### config.mk
export PLATFORM = asap7
export DESIGN_NAME = wb_register_file
export DESIGN_NICKNAME = d
export VERILOG_FILES = /design/src/rtl/wb_register_file.sv
export SDC_FILE = /design/constraint.sdc
export NUM_CORES = 2
export LEC_CHECK = 0
export BUFFER_PORTS_ARGS = -buffer_cell BUFx2_ASAP7_75t_R
export CAP_MARGIN = 20
export CORE_MARGIN = 3
export CORE_UTILIZATION = 50
export CORNER = TC
export DETAILED_ROUTE_END_ITERATION = 8
export GPL_TIMING_DRIVEN = 0
export HOLD_SLACK_MARGIN = 10.0
export PLACE_DENSITY_LB_ADDON = 0.1
export SLEW_MARGIN = 5
export SYNTH_ARGS = -nofsm -noshare
export SYNTH_HDL_FRONTEND = slang
export SYNTH_SLANG_ARGS = --single-unit
### constraint.sdc
# times in ps, capacitances in fF
create_clock -name clk -period 4810 [get_ports clk]
set_clock_uncertainty 20 [all_clocks]
set_input_delay 962 -clock clk [delete_from_list [all_inputs] [get_ports clk]]
set_output_delay 962 -clock clk [all_outputs]
set_load 2 [all_outputs]
### src/rtl/wb_register_file.sv
`default_nettype none
// ============================================================================
// Module   : wb_register_file
// Brief    : MIPS-style 32-entry register file with writeback mux, saturating
//            retire counter and optional same-cycle write bypass
//            (WB_WRITE_BYPASS_EN).
// Revision : 1.0 - initial release
// ============================================================================
module wb_register_file #(
    parameter int                    DATA_WIDTH     = 32,
    parameter logic [DATA_WIDTH-1:0] SP_RESET_VALUE = 32'h7FFF_EFFC
) (
    input  logic                  clk,
    input  logic                  reset,
    input  logic                  in_CtrlRegWrite,
    input  logic                  in_CtrlALUOrMem,
    input  logic                  in_CtrlALUMemOrPC,
    input  logic [4:0]            in_WriteRegister,
    input  logic [DATA_WIDTH-1:0] in_ALUResult,
    input  logic [DATA_WIDTH-1:0] in_MemoryData,
    input  logic [DATA_WIDTH-1:0] in_PC_4,
    input  logic [4:0]            in_ReadRegister1,
    input  logic [4:0]            in_ReadRegister2,
    output logic [DATA_WIDTH-1:0] out_ReadData1,
    output logic [DATA_WIDTH-1:0] out_ReadData2,
    output logic [DATA_WIDTH-1:0] out_WriteBackData,
    output logic [31:0]           out_RetireCount
);

    localparam logic [4:0] SP_INDEX = 5'd29;

    logic [DATA_WIDTH-1:0] regs_q [1:31];
    logic [31:0]           retire_cnt_q;
    logic [31:0]           retire_cnt_d;
    logic                  commit;

    always_comb begin
        out_WriteBackData = in_ALUResult;
        if (in_CtrlALUMemOrPC) begin
            out_WriteBackData = in_PC_4;
        end else if (in_CtrlALUOrMem) begin
            out_WriteBackData = in_MemoryData;
        end
    end

    // Register 0 has no storage; reset gating is handled by the async branch.
    assign commit = in_CtrlRegWrite && (in_WriteRegister != 5'd0);

    always_comb begin
        retire_cnt_d = retire_cnt_q;
        if (commit && (retire_cnt_q != 32'hFFFF_FFFF)) begin
            retire_cnt_d = retire_cnt_q + 32'd1;
        end
    end

    always_ff @(posedge clk or posedge reset) begin
        if (reset) begin
            for (int i = 1; i < 32; i++) begin
                regs_q[i] <= (i == int'(SP_INDEX)) ? SP_RESET_VALUE : '0;
            end
            retire_cnt_q <= 32'd0;
        end else begin
            if (commit) begin
                regs_q[in_WriteRegister] <= out_WriteBackData;
            end
            retire_cnt_q <= retire_cnt_d;
        end
    end

    function automatic logic [DATA_WIDTH-1:0] stored(input logic [4:0] idx);
        if (idx == 5'd0) begin
            return '0;
        end
        return regs_q[idx];
    endfunction

`ifdef WB_WRITE_BYPASS_EN
    logic bypass_en;
    assign bypass_en = commit && !reset;

    always_comb begin
        out_ReadData1 = stored(in_ReadRegister1);
        out_ReadData2 = stored(in_ReadRegister2);
        if (bypass_en && (in_ReadRegister1 == in_WriteRegister)) begin
            out_ReadData1 = out_WriteBackData;
        end
        if (bypass_en && (in_ReadRegister2 == in_WriteRegister)) begin
            out_ReadData2 = out_WriteBackData;
        end
    end
`else
    always_comb begin
        out_ReadData1 = stored(in_ReadRegister1);
        out_ReadData2 = stored(in_ReadRegister2);
    end
`endif

    assign out_RetireCount = retire_cnt_q;

endmodule
`default_nettype wire

Yosys cells after proc, flatten, opt, wreduce, memory -nomap -nowiden

Index checks and enable logic that the tools add are counted.

Output and inout bits: 128
Word-level logic and storage cells: 64
Input port bits: 116
Register bits after elaboration: 1,024

Mux-type cells: 17
Add/subtract/negate cells: 1
Reductions and logical operators: 6
Bitwise gates (word level): 3
Equal/unequal tests: 1
Magnitude comparators: 4

Operators by type and width:

| operator              | count |
|---|---|
| $bwmux 992            | 1 |
| $mux 32               | 11 |
| $bmux 32 s5           | 2 |
| $demux 32 s5          | 1 |
| $add 32x1->32 const B | 1 |
| $ne 32x32->1 const B  | 1 |
| $ge 6x6->1 const B    | 3 |
| $not 5->6             | 3 |
| $logic_not 5->1       | 2 |
| $lt 6x1->1 const B    | 1 |
| $reduce_bool 5->1     | 1 |
| $logic_and 1x1->1     | 3 |
| $mux 1                | 2 |

Logic depth before layout (Yosys ltp)

Depth in word-level cells: 6
Gate-level depth with buffers: 9
Mapped depth without buffers: 6

Worst setup path after synthesis

OpenSTA, ideal clock, no wires.

Kind: input -> output
From: input port in_ReadRegister1[1]
To: output port out_ReadData1[26]
Path slack: 2,609.3 ps
Required time: 3,828.0 ps
Arrival time: 1,218.7 ps
Cell stages on the path: 8
Cell sequence: BUFx2 > BUFx2 > BUFx2 > BUFx2 > OA211x2 > OA33x2 > OA211x2 > OA21x2

Word-level cells in the longest chain between the ends: 5

Ends and longest elaborated chain:

| what                                       | RTL line | RTL |
|---|---|---|
| start: declaration                         | 22       | `input logic [4:0] in_ReadRegister1,` |
| $not 5->6 (implied by the code)            | 74       | `return regs_q[idx];` |
| $bmux 32 s5                                | 74       |  |
| $mux 32 (implied by the code) (2 in a row) | 74       |  |
| $mux 32 *                                  | 74       |  |
| end: declaration                           | 24       | `output logic [DATA_WIDTH-1:0] out_ReadData1,` |

Mark *: on every way between the ends. The rest lies on a longest branch, timed or not. The select of a mux whose other input is x is not followed.

Final worst setup path

From: input port in_ReadRegister1[0]
To: output port out_ReadData1[20]

Same word-level chain as after synthesis.

==> results.json <==
{
  "final_cells": 8906,
  "cts_root_buffer": "BUFx16f",
  "die_height_um": 48.99,
  "crit_arrival_ps": 1397,
  "synth_top_area_share_pct": 42.01,
  "violations": "slew limit",
  "initial_core_util_pct": 50.45,
  "routed_via_density": 8.858,
  "drt-initial-drc-count": 2410,
  "drv_slew": 4,
  "tns_ps": 0,
  "status": "finished with violations",
  "power.total_uw": 907.1,
  "finalCritPeriodShare_pct": 49.45,
  "drive_gt1_share_pct": 25.50,
  "cp_num_buf_inv": 7,
  "fmax_mhz": 420.4,
  "synth_most_common_cell": "AO21x1",
  "fp.dieW_um": 48.99,
  "rows": 158,
  "core-area_sq_um": 1831,
  "wl_mm": 33.93,
  "syn_area_sq_um": 924.0,
  "yosys.area_share.adder_pct": 0,
  "cts.clk_slew.worst_paths_ps": 16,
  "critPathCaptureType": "output port",
  "worst_pin_slew_ps": 320.7,
  "rsz0062_at_grt": "no",
  "dr_wl_m4_mm": 6.219,
  "ant_nets": 0,
  "dpl-instance-area_sq_um": 1003,
  "hold_class": "register to register",
  "synth-async-reset-ratio_pct": 100.0,
  "synth_comb_area_leader": "compound AO/OA/AOI/OAI gates",
  "synth.area.top_cells": "DFFASRHQNx1, AO21x1, NOR2x1, OA211x2, NAND2x1",
  "powerDensity_nw_per_um2": 876.2,
  "leakagePower_nw": 673.1,
  "post_cts_resized": 0,
  "grt_pass1_vias": 65920,
  "synth_ff_type": "DFFASRHQNx1",
  "hold_viol_final": 0,
  "dp_cells": 8796,
  "antenna_cells": 0,
  "cts_tree": "built",
  "worst_path_largest_cell_delay_ps": 57,
  "ys_seq_area_share_pct": 42.01,
  "grt_max_degree": 87,
  "path_common_cell": "BUFx2",
  "setup_violations": 0,
  "cp_cell_sequence": "BUFx2, BUFx2, BUFx2, BUFx2, BUFx2, BUFx2, AO21x1, OA211x2, OA21x2, BUFx2",
  "wl_m3_mm": 15.55,
  "cap_violations": 0,
  "gp_congestion": 0.6911,
  "nets": 8577,
  "synth-compound-area-share_pct": 27.62,
  "cts_sinks": 1024,
  "die_area_sq_um": 2400,
  "io_buffer_count": 233,
  "slowest_stage": "BUFx2",
  "cts_made_buffers": 59,
  "whs_ps": 40.24,
  "ys_ff_latch": 1024,
  "synth_common_cells": "AO21x1, NOR2x1, DFFASRHQNx1, NAND2x1, OA211x2",
  "track_usage_pct": 16.17,
  "yosys.area_share.simple_pct": 21.62,
  "wl_per_cell_um": 3.810,
  "clock_latency_ps": 107,
  "area.growth.synth_to_final_pct": 12.04,
  "drtPass1Iterations": 6,
  "start_kind": "input port",
  "grt_pass1_wl_mm": 45.89,
  "dpl.hpwl_mm": 26.13,
  "grt_overflow": 0,
  "fin_crit_ps": 2379,
  "irDropWorstVdd_v": 0.0007279,
  "path_class": "input port to output port",
  "relSlewSlack_pct": -0.2319,
  "ios": 244,
  "clockBufferDepth": 3,
  "yosysTopAreaCell": "DFFASRHQNx1",
  "yosys_warnings": 1,
  "htree_levels": 2,
  "cp_top_family": "buffers and inverters",
  "crit_required_ps": 3828,
  "avgSynthCellArea_sq_um": 0.1296,
  "cts-hold-fix-buffers": 0,
  "wl_m2_mm": 10.19,
  "cts_setup_buffers": 0,
  "yosysUniqueCellTypes": 23,
  "vias": 78890,
  "synth-xor-area-share_pct": 0.4403,
  "drcViolationCount": 0,
  "final_cell_area_sq_um": 1035,
  "critPathMaxFanout": 10,
  "syn_inst": 7131
}
-- worst register-to-register path: stages (launching register included) --
cell,delay [ps]
DFFASRHQNx1,69
OR5x1,69
OR4x1,55
OR4x1,41
OR3x2,46
OR4x1,47
XNOR2x1,14
-- final cells by class --
type                    count  area, sq um
clock inverters            35        4.272
plain buffers             698        50.88
tie cells                1024        44.79
inverters                 591        25.95
fillers                 10110        796.2
repair buffers            246        22.67
well taps                 396        11.55
multi-input cells        4817        459.0
flip-flops and latches   1024        388.2
clock buffers              75        27.92
-- where the power goes --
group / total, mW / switching (mW) / internal, mW
logic: 0.290 / 0.141 / 0.149
clock network: 0.235 / 0.101 / 0.134
registers: 0.382 / 0.0663 / 0.316
total: 0.907 / 0.308 / 0.599
-- flip-flops by register name, indices dropped and copies added (netlist names) --
register / cells
out_RetireCount: 32
regs_q: 992
-- path summary, 6_finish.rpt --
path / startpoint / to / slack (ps) / cells after the start
max: in_ReadRegister1[0] / out_ReadData1[20] / 2431 / 10
min: out_RetireCount[30] / out_RetireCount[31] / 40 / 1
max reg2reg: out_RetireCount[2] / out_RetireCount[28] / 4428 / 6
min reg2reg: out_RetireCount[30] / out_RetireCount[31] / 40 / 1
max in group asynchronous: reset / regs_q[396] / 3549 / 6
min in group asynchronous: reset / regs_q[247] / 849 / 2
-- layout by cell type (no fill, tap or decap), types with 10 or more instances in the layout --
master	count
OR4x1	143
INVx1	590
TIEHIx1	1024
OA21x2	225
AO21x1	1408
DFFASRHQNx1	1024
INVx3	10
AND2x2	27
AO221x1	64
OA211x2	768
NOR2x1	1167
BUFx2	936
BUFx24	68
NAND2x1	871
XNOR2x2	21
OA33x2	64
OR3x1	16
-- per-layer routing --
metal | vias to the layer above | GRT usage (%) | share of wire [%]
M1 | 25750 | - | -
M2 | 43910 | 34.69 | 30
M3 | 8281 | 31.49 | 46
M4 | 891 | 7.718 | 18
M5 | 52 | 5.591 | 5.6
M6 | 10 | 0.002545 | 0.097
M7 | - | 0.2238 | 0.16
-- metrics by stage --
| stage | worst slack [ps] | utilization (%) |
|---|---|---|
| floorplan | 1860 | - |
| finish | 2431 | 56.53 |
| detailed placement | 2448 | 54.77 |
| CTS | 2447 | 56.53 |
| global placement | 1190 | 54.45 |
| global route | 2433 | 56.53 |
-- logic make-up (layout without fill, tap and decap cells) --
logic type,Yosys count,in the layout
AO/OA/AOI/OAI,2536,2536
XOR/XNOR,25,25
buffers and inverters,1289,1645
flip-flops,1024,1024
other,1,1024
AND/OR/NAND/NOR,2256,2256
No activity file was read; power rests on OpenSTA's default activity.
